`config.mk`:
```
export PLATFORM = ihp-sg13g2
export DESIGN_NAME = mem_addr_seq
export DESIGN_NICKNAME = d
export VERILOG_FILES = /design/src/rtl/mem_seq_pkg.sv /design/src/rtl/mem_req_slot.sv /design/src/rtl/mem_addr_seq.sv
export SDC_FILE = /design/constraint.sdc
export NUM_CORES = 1
export LEC_CHECK = 0
export ABC_AREA = 1
export BUFFER_PORTS_ARGS = -buffer_cell sg13g2_buf_2
export CAP_MARGIN = 5
export CORE_MARGIN = 17
export CORE_UTILIZATION = 35
export CTS_CLUSTER_SIZE = 6
export DETAILED_ROUTE_END_ITERATION = 7
export SYNTH_ARGS = -nofsm -noshare
export SYNTH_HDL_FRONTEND = slang
export SYNTH_SLANG_ARGS = --single-unit
```
`constraint.sdc`:
```
create_clock -name clk -period 1.13 [get_ports clk]
set_input_delay 0.226 -clock clk [delete_from_list [all_inputs] [get_ports clk]]
set_output_delay 0.226 -clock clk [all_outputs]
set_load 0.005 [all_outputs]
```
`src/rtl/mem_seq_pkg.sv`:
```
// Shared types for the memory address sequencer:
// FSM states, source codes and counter sizing.
package mem_seq_pkg;

  typedef enum logic {
    IDLE   = 1'b0,
    ACCESS = 1'b1
  } state_e;

  localparam logic SRC_PC = 1'b0;
  localparam logic SRC_IR = 1'b1;

  // Request record {src, we, addr}: two flag bits above the address.
  localparam int REQ_META_W = 2;

  function automatic int req_w(input int addr_w);
    return addr_w + REQ_META_W;
  endfunction

  // Wait counter counts WAIT_CYC-1 down to 0; never narrower than 1 bit.
  function automatic int cnt_w(input int wait_cyc);
    int w;
    w = $clog2(wait_cyc + 1);
    return (w < 1) ? 1 : w;
  endfunction

endpackage

```
`src/rtl/mem_req_slot.sv`:
```
// One-entry pending request register with load/clear and drop detect.
// Ports: clr_i frees the entry, fetch/data candidates, valid_o/rec_o, drop_o.
module mem_req_slot
  import mem_seq_pkg::*;
#(
  parameter int W = req_w(5)
) (
  input  logic         clk,
  input  logic         rst,
  input  logic         clr_i,
  input  logic         fetch_v_i,
  input  logic [W-1:0] fetch_rec_i,
  input  logic         data_v_i,
  input  logic [W-1:0] data_rec_i,
  output logic         valid_o,
  output logic [W-1:0] rec_o,
  output logic         drop_o
);

  logic         valid_q, valid_d;
  logic [W-1:0] rec_q, rec_d;
  logic         free;

  // Entry freed this cycle may be refilled the same cycle.
  // Fetch wins the slot; a competing data request is dropped.
  always_comb begin
    free    = !valid_q || clr_i;
    valid_d = valid_q && !clr_i;
    rec_d   = rec_q;
    drop_o  = 1'b0;
    if (fetch_v_i) begin
      if (free) begin
        valid_d = 1'b1;
        rec_d   = fetch_rec_i;
      end else begin
        drop_o = 1'b1;
      end
    end
    if (data_v_i) begin
      if (fetch_v_i || !free) begin
        drop_o = 1'b1;
      end else begin
        valid_d = 1'b1;
        rec_d   = data_rec_i;
      end
    end
  end

  always_ff @(posedge clk) begin
    if (rst) begin
      valid_q <= 1'b0;
      rec_q   <= '0;
    end else begin
      valid_q <= valid_d;
      rec_q   <= rec_d;
    end
  end

  assign valid_o = valid_q;
  assign rec_o   = rec_q;

endmodule

```
`src/rtl/mem_addr_seq.sv`:
```
// Sequences PC fetches and IR operand accesses onto one registered
// address bus with timed rd/wr strobes, done pulses and a pending slot.
// Ports: clk/rst, fetch_req/adpc, data_req/data_we/adir in;
// admem, mem_rd, mem_wr, src, busy, fetch_done, data_done, ovr out.
module mem_addr_seq
  import mem_seq_pkg::*;
#(
  parameter int ADDR_W   = 5,
  parameter int WAIT_CYC = 1
) (
  input  logic              clk,
  input  logic              rst,
  input  logic              fetch_req,
  input  logic              data_req,
  input  logic              data_we,
  input  logic [ADDR_W-1:0] adpc,
  input  logic [ADDR_W-1:0] adir,
  output logic [ADDR_W-1:0] admem,
  output logic              mem_rd,
  output logic              mem_wr,
  output logic              src,
  output logic              busy,
  output logic              fetch_done,
  output logic              data_done,
  output logic              ovr
);

  localparam int CW = cnt_w(WAIT_CYC);
  localparam int RW = req_w(ADDR_W);

  if (WAIT_CYC < 1 || WAIT_CYC > 15) begin : g_bad_wait
    $error("mem_addr_seq: WAIT_CYC must be in 1..15");
  end

  typedef struct packed {
    logic              src;
    logic              we;
    logic [ADDR_W-1:0] addr;
  } req_t;

  state_e            state_q, state_d;
  logic [CW-1:0]     cnt_q, cnt_d;
  logic [ADDR_W-1:0] admem_q, admem_d;
  logic              src_q, src_d;
  logic              rd_q, rd_d;
  logic              wr_q, wr_d;
  logic              fd_q, fd_d;
  logic              dd_q, dd_d;
  logic              ovr_q, ovr_d;

  req_t    f_rec, d_rec, slot_rec, sel_rec;
  logic [RW-1:0] slot_bits;
  logic    slot_v, slot_drop;
  logic    idle, sel_v, clr;
  logic    f_lose, d_lose;

  assign f_rec    = '{src: SRC_PC, we: 1'b0, addr: adpc};
  assign d_rec    = '{src: SRC_IR, we: data_we, addr: adir};
  assign slot_rec = req_t'(slot_bits);

  // Selection priority: pending slot, then fetch, then data.
  // Anything not started this cycle competes for the slot.
  always_comb begin
    idle    = (state_q == IDLE);
    sel_v   = idle && (slot_v || fetch_req || data_req);
    clr     = idle && slot_v;
    f_lose  = fetch_req && !(idle && !slot_v);
    d_lose  = data_req && !(idle && !slot_v && !fetch_req);
    if (slot_v) begin
      sel_rec = slot_rec;
    end else if (fetch_req) begin
      sel_rec = f_rec;
    end else begin
      sel_rec = d_rec;
    end
  end

  mem_req_slot #(
    .W(RW)
  ) u_slot (
    .clk         (clk),
    .rst         (rst),
    .clr_i       (clr),
    .fetch_v_i   (f_lose),
    .fetch_rec_i (f_rec),
    .data_v_i    (d_lose),
    .data_rec_i  (d_rec),
    .valid_o     (slot_v),
    .rec_o       (slot_bits),
    .drop_o      (slot_drop)
  );

  always_comb begin
    state_d = state_q;
    cnt_d   = cnt_q;
    admem_d = admem_q;
    src_d   = src_q;
    rd_d    = rd_q;
    wr_d    = wr_q;
    fd_d    = 1'b0;
    dd_d    = 1'b0;
    ovr_d   = ovr_q | slot_drop;
    case (state_q)
      IDLE: begin
        if (sel_v) begin
          state_d = ACCESS;
          cnt_d   = CW'(WAIT_CYC - 1);
          admem_d = sel_rec.addr;
          src_d   = sel_rec.src;
          rd_d    = !sel_rec.we;
          wr_d    = sel_rec.we;
        end
      end
      ACCESS: begin
        if (cnt_q != '0) begin
          cnt_d = cnt_q - CW'(1);
        end else begin
          state_d = IDLE;
          rd_d    = 1'b0;
          wr_d    = 1'b0;
          fd_d    = (src_q == SRC_PC);
          dd_d    = (src_q == SRC_IR);
        end
      end
      default: state_d = IDLE;
    endcase
  end

  always_ff @(posedge clk) begin
    if (rst) begin
      state_q <= IDLE;
      cnt_q   <= '0;
      admem_q <= '0;
      src_q   <= SRC_PC;
      rd_q    <= 1'b0;
      wr_q    <= 1'b0;
      fd_q    <= 1'b0;
      dd_q    <= 1'b0;
      ovr_q   <= 1'b0;
    end else begin
      state_q <= state_d;
      cnt_q   <= cnt_d;
      admem_q <= admem_d;
      src_q   <= src_d;
      rd_q    <= rd_d;
      wr_q    <= wr_d;
      fd_q    <= fd_d;
      dd_q    <= dd_d;
      ovr_q   <= ovr_d;
    end
  end

  assign admem      = admem_q;
  assign src        = src_q;
  assign mem_rd     = rd_q;
  assign mem_wr     = wr_q;
  assign busy       = (state_q == ACCESS);
  assign fetch_done = fd_q;
  assign data_done  = dd_q;
  assign ovr        = ovr_q;

endmodule

```
==> Word level (Yosys, flattened, before mapping) <==
Cells that the tools add are included.
{ "op_classes": {"n_mux": 25, "n_reduce_logical": 21, "bitwise_logic": 3, "add_sub_neg": 1, "n_eq_ne": 2} }
{ "ops": {"columns": ["op", "count"], "rows": [
  ["two-way mux 7 bit", 6],
  ["two-way mux 1 bit", 15],
  ["case mux 1 bit (2 select lines)", 4],
  ["logical AND 1 bit", 7],
  ["zero test 1 bit", 7],
  ["logical OR 1 bit", 4],
  ["AND reduction 2 bit", 2],
  ["OR reduction 3 bit", 1],
  ["inequality test 2 x 1 -> 1 bit (second input constant)", 1],
  ["inequality test 2 bit (second input constant)", 1],
  ["inverter 1 bit", 2],
  ["bitwise OR 1 bit", 1],
  ["subtractor 1 bit (second input constant)", 1]
]} }
{ "word_totals": {"output_inout_bits": 12, "regBits": 21, "in_bits": 15} }

==> Depth between registers and ports, before layout <==
Gate-level depths: netlist of the first run.
{ "logic_depth": {"ltp_word": 8, "mapped_depth": 8, "mapped_depth_nobuf": 8} }

==> By module <==
Synthesis of the first run repeated with hierarchy kept, for this count alone.
{ "hier_totals": {"cells_unflattened": 161, "hier_area_um2": 2108.3} }
{ "by_module_without_submodules": {"columns": ["module", "cells_each", "n_inst", "area_each_um2", "seq_area_each_um2"], "rows": [
  ["mem_addr_seq", 98, 1, 1239.2, 587.9],
  ["mem_req_slot", 63, 1, 869.1, 391.9]
]} }

==> Worst setup path after synthesis of the first run <==
Ideal clock, no wire load.
{ "synth_path": {"path_type": "reg-to-reg", "start": "register u_slot.valid_q, in the netlist u_slot.valid_o", "end": "register admem_q[0], in the netlist admem[0]", "stages_incl_launch_ff": 6, "period_less_slack_ns": 0.786, "required_ns": 1.009, "arrival_ns": 0.665, "setup_slack_ns": 0.344, "cell_sequence": "dfrbpq_1 -> nor2_2 -> a21oi_2 -> inv_2 -> nor3_1 -> nor2_1"} }
{ "synth_via": {"elab_chain_cells": 4, "elab_cells_between_ends": 5, "cone_classes": "mux (1); reduce/logical (4)"} }
{ "synth_lines": {"columns": ["item", "line_no", "text"], "rows": [
  ["start, declared", "mem_req_slot.sv:20", "logic valid_q, valid_d;"],
  ["start signal, assigned", "mem_req_slot.sv:54", "valid_q <= valid_d;"],
  ["logical OR 1 bit (2 in a row)", "mem_addr_seq.sv:65", "sel_v = idle && (slot_v || fetch_req || data_req);"],
  ["logical AND 1 bit", "mem_addr_seq.sv:65", null],
  ["AND reduction 2 bit (no source line)", null, null],
  ["end signal, assigned", "mem_addr_seq.sv:143", "admem_q <= admem_d;"],
  ["end, declared", "mem_addr_seq.sv:43", "logic [ADDR_W-1:0] admem_q, admem_d;"]
]} }
Several ways; a longest one is shown, not always the timed one.
A chain may end at the register's enable or synchronous reset.

==> Worst setup path after layout of the first run <==
{ "layout_path": {"start": "register u_slot.valid_q, in the netlist u_slot.valid_o", "end": "register u_slot.rec_q[2], in the netlist u_slot.rec_o[2]"} }
{ "layout_via": {"elab_chain_cells": 7, "elab_cells_between_ends": 15, "cone_classes": "mux (4); reduce/logical (11)"} }
{ "layout_lines": {"columns": ["item", "line_no", "text"], "rows": [
  ["zero test 1 bit", "mem_req_slot.sv:27, mem_addr_seq.sv:67, mem_addr_seq.sv:68", null],
  ["logical AND 1 bit", "mem_addr_seq.sv:67, mem_addr_seq.sv:68", null],
  ["zero test 1 bit", "mem_addr_seq.sv:67", "f_lose = fetch_req && !(idle && !slot_v);"],
  ["logical AND 1 bit", "mem_addr_seq.sv:67", null],
  ["two-way mux 7 bit / logical OR 1 bit (equally long branches)", "mem_req_slot.sv:31, mem_req_slot.sv:40", null],
  ["two-way mux 7 bit", "mem_req_slot.sv:40", "if (fetch_v_i || !free) begin"],
  ["two-way mux 7 bit *", "mem_req_slot.sv:39", "if (data_v_i) begin"],
  ["end signal, assigned", "mem_req_slot.sv:55", "rec_q <= rec_d;"],
  ["end, declared", "mem_req_slot.sv:21", "logic [W-1:0] rec_q, rec_d;"]
]} }
Mark *: on every way between the ends. The rest lies on a longest branch, timed or not.

==> results of run 1 <==
## flip-flops by register name, summed over array words and instances (netlist names)
register	count
admem	5
mem_rd	1
src	1
data_done	1
u_slot.rec_o	7
ovr	1
mem_wr	1
busy	1
fetch_done	1
u_slot.valid_o	1
## cells by family (layout without fill, tap and decap cells)
group / count (synthesis) / count (layout) / share of synthesized area [%]
AOI/OAI and AO/OA: 19 / 19 / 9.60
DFF: 20 / 20 / 50.4
and+or+nand+nor: 80 / 80 / 34.5
other: 1 / 20 / 0.373
buffers and inverters: 16 / 50 / 5.13
## report_power, final
part	internal [mW]	switching [mW]	total [mW]
clock	0.162	0.151	0.313
sequential	1.03	0.0262	1.06
combinational	0.0964	0.123	0.219
## worst max path at each step
stage / to / slack, ns / depth (start not counted)
3_5_place_dp: u_slot.rec_o[2]$_SDFF_PP0_ / 0.10 / 8
4_1_cts: u_slot.rec_o[1]$_SDFF_PP0_ / 0.19 / 6
6_report: u_slot.rec_o[2]$_SDFF_PP0_ / 0.19 / 7
2_1_floorplan: admem[0]$_SDFFE_PP0P_ / 0.34 / 5
5_1_grt: u_slot.rec_o[1]$_SDFF_PP0_ / 0.08 / 7
3_3_place_gp: u_slot.rec_o[2]$_SDFF_PP0_ / 0.15 / 8
## layout make-up
class,count,area (sq um),share of cell area (%)
sequential,20,980,40.3
multi-input combinational,99,858,35.3
timing repair buffer,31,288,11.9
tie,20,145,5.97
inverter,14,85.3,3.51
clock buffer,5,72.6,2.99
## critical path, stage by stage (launching register included)
cell,delay (ns)
dfrbpq_1,0.23
nor2_2,0.15
nand2_2,0.07
nand3_1,0.07
nand2_2,0.09
nor2b_1,0.09
nor2_1,0.05
nor2b_1,0.05
## placed cells by master, fill, tap and decap left out
master,Yosys,layout
buf_2,0,26
nor2_1,22,22
dfrbpq_1,20,20
tiehi,1,20
nand2_1,18,18
nor3_1,12,12
inv_1,11,11
nor2b_1,10,10
nand3_1,9,9
o21ai_1,8,8
a21oi_1,7,7
nand2_2,5,5
buf_4,0,5
buf_1,2,4
nor2_2,3,3
inv_2,2,2
a21oi_2,2,2
a22oi_1,2,2
inv_4,1,1
and3_1,1,1
buf_8,0,1
## routing by layer
layer	global-route usage [%]	vias up	part of all wire (%)
Metal3	6.41	16	38
Metal2	12.8	409	60
Metal5	0	-	0
Metal4	0	0	1.8
Metal1	-	546	-
==> flow_summary_export.csv, run 1 <==
group,metric,value,unit
synthesis,avgSynthCellArea,14.3,sq um
worst_setup_path,endpoint_kind,"flip-flop",
clock_tree,clk_pin_slew_worst_paths,0.04,ns
placed_design,place_congestion,0.461,
drt,ant_nets,0,
finish,synthToLayoutAreaGrowth,24.9,%
clock_tree,cts_tree,"built",
worst_setup_path,critPathArrivalTime,1.00,ns
job,drv_cap,0,
placed_design,placed_cells,184,
synthesis,synth_seq_cells,20,
global_routing,grt_max_degree,9,
floorplanning,fp.dieW,109,microns
power,irDropWorstVdd,4.37,mV
synthesis,syn_inst,136,
finish,layout.cells.non_filler,189,
sta,rsz0062_at_grt,"no",
placed_design,dpl_cell_area,2360,sq um
clock_tree,root_buffer,"buf_4",
sta,hold_violations,0,
drt,drtIter0Drc,78,
sta,tightest_slew,0.179,ns
worst_setup_path,regToRegEndpoint,"u_slot.rec_o[2]$_SDFF_PP0_",
sta,setup_viol,0,
sta,drv_fanout,0,
finish,nFillCells,320,
floorplanning,core_area,5310,sq um
drt,wl_per_cell,18.5,microns
placed_design,dp_hpwl,2960,microns
synthesis,synth_top_flop_cell,"dfrbpq_1",
drt,post-route-drc-count,0,
synthesis,synth_top_area_share,50.4,%
synthesis,synth_area,1950,sq um
floorplanning,dieHeight,109,microns
hold_path,hold_class,"in2reg",
sta,worst_hold_slack,0.185,ns
drt,wl_metal4,64,microns
synthesis,ys_warn_count,1,
hold_path,min_from,"rst",
drt,drt-pass1-iter-count,4,
floorplanning,io_pins,27,
power,leakage,192,nW
worst_setup_path,r2r_cells,7,
clock_tree,clock_path_buffers,2,
synthesis,synth_top_area_cell,"dfrbpq_1",
sta,period_minus_slack,0.936,ns
power,pwr_density_cell,656,nW/um^2
synthesis,synth.area.top_cells,"dfrbpq_1, nor2_1, nand2_1, nor3_1, nor2b_1",
clock_tree,clkSinkCount,20,
placed_design,port_buffers,26,
finish,fin_util,45.8,%
floorplanning,die-area,11800,sq um
placed_design,dpl_worst_slack,0.104,ns
synthesis,synth_seq_area_share,50.4,%
drt,wl_metal3,1350,microns
global_routing,antenna_found_initial,0,
finish,insertedDiodeCount,0,
run_status,run_status,"completed",
finish,drive_gt1_share,23.8,%
sta,fin_crit_sh,82.8,%
clock_tree,cts_resized,0,
drt,wirelength,3500,microns
clock_tree,cts_setup_buffers,0,
floorplanning,initial_utilization,36.6,%
global_routing,grt_pass1_vias,997,
hold_path,min_delay_path_depth,2,
worst_setup_path,reg2reg_slack,0.19,ns
worst_setup_path,critPathLaunch,"u_slot.valid_o$_SDFF_PP0_",
drt,viasPerCell,5.14,
synthesis,netlist_top_cells_count,"nor2_1, dfrbpq_1, nand2_1",
global_routing,track_usage,4.57,%
finish,nets,206,
synthesis,yosysUniqueCellTypes,18,
clock_tree,cts_hold_buffers,0,
finish,stdcell_area,2430,sq um
worst_setup_path,cp_max_fo,6,
power,fin_total_pwr,1.59,mW
global_routing,gr-total-overflow,0,
global_routing,grt_pass1_wl,5860,microns
clock_tree,ctsHtreeMaxLevel,2,
sta,timing.final.ws_setup,0.194,ns
sta,fin_setup_tns,0,ns
hold_path,hold_path_end,"u_slot.valid_o$_SDFF_PP0_",
sta,drv_slew,0,
synthesis,yosysMostFrequentCell,"nor2_1",
sta,clock_skew,0.00560,ns
sta,slew_headroom,92.9,%
floorplanning,num_rows,19,
worst_setup_path,cp-start-kind,"flip-flop",
worst_setup_path,required,1.20,ns
clock_tree,cts_buffers,5,
worst_setup_path,path_class,"reg2reg",
clock_tree,clock_latency,0.19,ns
sta,clock.fmax,1070,MHz
worst_setup_path,timing.rr.start,"u_slot.valid_o$_SDFF_PP0_",
floorplanning,tap_cells,0,
drt,wl_metal2,2090,microns
drt,via_count,971,
No activity file was read; power rests on OpenSTA's default activity.
==> run 2: changes to the inputs <==
Settings changed: ABC_AREA 1 to 0.
Clock period 1.13 ns to 0.8 ns, I/O delays scaled along.
==> flow_summary_export.csv, run 2 <==
group,metric,value,unit
floorplanning,initial_utilization,37.0,%
floorplanning,num_rows,20,
synthesis,netlist_top_cells_count,"dfrbpq_1, o21ai_1, nand2_1",
global_routing,grt_pass1_vias,1163,
power,pwr_density_cell,831,nW/um^2
worst_setup_path,endpoint,"u_slot.rec_o[2]$_SDFF_PP0_",
finish,layout_commonest_cell,"buf_2",
worst_setup_path,cp-start-kind,"flip-flop",
job,drv_cap,0,
sta,clock.fmax,1160,MHz
drt,viasPerCell,5.36,
drt,drtIter0Drc,74,
clock_tree,root_buffer,"buf_4",
sta,period_minus_slack,0.860,ns
sta,rsz0062_at_grt,"yes",
worst_setup_path,endpoint_kind,"flip-flop",
hold_path,hold_class,"in2reg",
run_status,run_status,"finished with violations",
clock_tree,clkSinkCount,20,
sta,drv_fanout,0,
drt,post-route-drc-count,0,
placed_design,dp_hpwl,3500,microns
global_routing,gr-total-overflow,0,
placed_design,place_congestion,0.503,
floorplanning,io_pins,27,
finish,layout.cells.non_filler,220,
worst_setup_path,critPathArrivalTime,0.92,ns
sta,drv_slew,0,
sta,tightest_slew,0.200,ns
worst_setup_path,required,0.86,ns
synthesis,yosysUniqueCellTypes,29,
power,leakage,207,nW
global_routing,antenna_found_initial,0,
worst_setup_path,regToRegEndpoint,"u_slot.rec_o[2]$_SDFF_PP0_",
worst_setup_path,timing.rr.start,"busy$_SDFF_PP0_",
synthesis,syn_inst,143,
worst_setup_path,critPathBufInv,1,
worst_setup_path,cp.depth,5,
placed_design,dpl_worst_slack,-0.107,ns
global_routing,grt_max_degree,9,
drt,via_count,1179,
synthesis,ys_warn_count,1,
synthesis,synth_top_area_cell,"dfrbpq_1",
worst_setup_path,path_cells,"buf_8 -> xor2_1 -> and2_2 -> a22oi_1 -> o21ai_1",
clock_tree,cts_buffers,5,
worst_setup_path,cp_max_fo,6,
sta,timing.final.ws_setup,-0.0597,ns
power,irDropWorstVdd,4.75,mV
worst_setup_path,cpMaxStageDelayCell,"dfrbpq_2",
finish,synthToLayoutAreaGrowth,28.8,%
worst_setup_path,max_stage_delay,0.22,ns
sta,worst_hold_slack,0.201,ns
floorplanning,core_area,5990,sq um
synthesis,synth_seq_cells,20,
sta,fin_setup_tns,-0.456,ns
finish,drive_gt1_share,22.7,%
drt,wl_metal2,2380,microns
global_routing,grt_pass1_wl,6960,microns
placed_design,port_buffers,26,
finish,layout_common_cells,"buf_2, buf_1, tiehi",
sta,fin_crit_sh,107,%
synthesis,yosysMostFrequentCell,"dfrbpq_1",
drt,wl_metal4,60,microns
worst_setup_path,critPathLaunch,"busy$_SDFF_PP0_",
floorplanning,dieHeight,114,microns
synthesis,synth_area,2220,sq um
drt,wl_metal3,1850,microns
drt,ant_nets,0,
sta,setup_viol,14,
worst_setup_path,r2r_cells,5,
synthesis,synth_top_area_share,44.2,%
clock_tree,clock_path_buffers,2,
drt,drt-pass1-iter-count,4,
clock_tree,ctsHtreeMaxLevel,2,
worst_setup_path,path_class,"reg2reg",
placed_design,placed_cells,207,
floorplanning,tap_cells,0,
run_status,violations,"setup timing",
worst_setup_path,critPathTopFamily,"flip-flops",
synthesis,avgSynthCellArea,15.5,sq um
synthesis,synth_seq_area_share,44.2,%
floorplanning,fp.dieW,114,microns
sta,hold_violations,0,
synthesis,synth_top_flop_cell,"dfrbpq_1",
worst_setup_path,reg2reg_slack,-0.06,ns
drt,wirelength,4310,microns
sta,slew_headroom,92.0,%
clock_tree,clk_pin_slew_worst_paths,0.04,ns
clock_tree,clock_latency,0.19,ns
floorplanning,die-area,12900,sq um
finish,insertedDiodeCount,0,
clock_tree,cts_tree,"built",
sta,clock_skew,0.00561,ns
drt,wl_per_cell,19.6,microns
finish,nets,237,
global_routing,track_usage,4.93,%
synthesis,synth.area.top_cells,"dfrbpq_1, o21ai_1, a21o_1, mux2_1, a21oi_1",
finish,largest_reg_flops,7,
[run 2: worst min path at each step]
stage                           startpoint                          to  cells past startpoint
final                              adir[1]  u_slot.rec_o[1]$_SDFF_PP0_                      3
after global routing               adir[4]  u_slot.rec_o[4]$_SDFF_PP0_                      3
after CTS                          adir[4]  u_slot.rec_o[4]$_SDFF_PP0_                      3
after detailed placement  src$_SDFFE_PP0P_       fetch_done$_SDFF_PP0_                      1
after global placement    src$_SDFFE_PP0P_       fetch_done$_SDFF_PP0_                      1
after floorplan                        rst        data_done$_SDFF_PP0_                      1
[run 2: metrics by stage]
| step | util [%] | total power [mW] | instance area (sq um) |
|---|---|---|---|
| floorplan | - | 1.77 | 2360 |
| global placement | 45.2 | 1.90 | 2700 |
| CTS | 47.3 | 2.38 | 2830 |
| global route | 47.7 | 2.48 | 2860 |
| finish | 47.7 | 2.37 | 2860 |
| detailed placement | 45.2 | 1.91 | 2700 |
[run 2: repair_timing]
action,CTS,global route
pin swaps,4,5
hold buffers,0,0
gates cloned,0,0
endpoints found under the setup margin,16,19
setup buffers,7,4
resized for setup,3,5
[run 2: report_power, final]
part | switching (mW) | internal [mW]
registers | 0.0340 | 1.47
logic | 0.209 | 0.210
clock network | 0.218 | 0.230
total | 0.461 | 1.91
[run 2: kinds of logic after synthesis]
kind of cell           synth area share, %
multiplexers                          4.09
buffers and inverters                 8.92
AO/OA/AOI/OAI                         20.0
other                                0.327
AND/OR/NAND/NOR                       21.9
XOR/XNOR                             0.655
flip-flops                            44.2
[run 2: area by class of cell]
cell class | instances | area (sq um)
inverter | 10 | 54.4
multi-input combinational | 102 | 1050
tie | 20 | 145
fill | 379 | 3130
sequential | 20 | 983
clock buffer | 5 | 72.6
timing repair buffer | 63 | 553
[run 2: tightest hold or removal path, cell delays in order]
cell and delay [ns]:
buf_2 0.06, a22oi_1 0.07, o21ai_1 0.04
[run 2: routing by layer]
layer	vias up	global-route usage [%]	part of all wire, %
Metal1	646	-	-
Metal4	4	0	1.4
Metal2	506	12.7	55
Metal5	-	0	0.32
Metal3	23	7.60	43
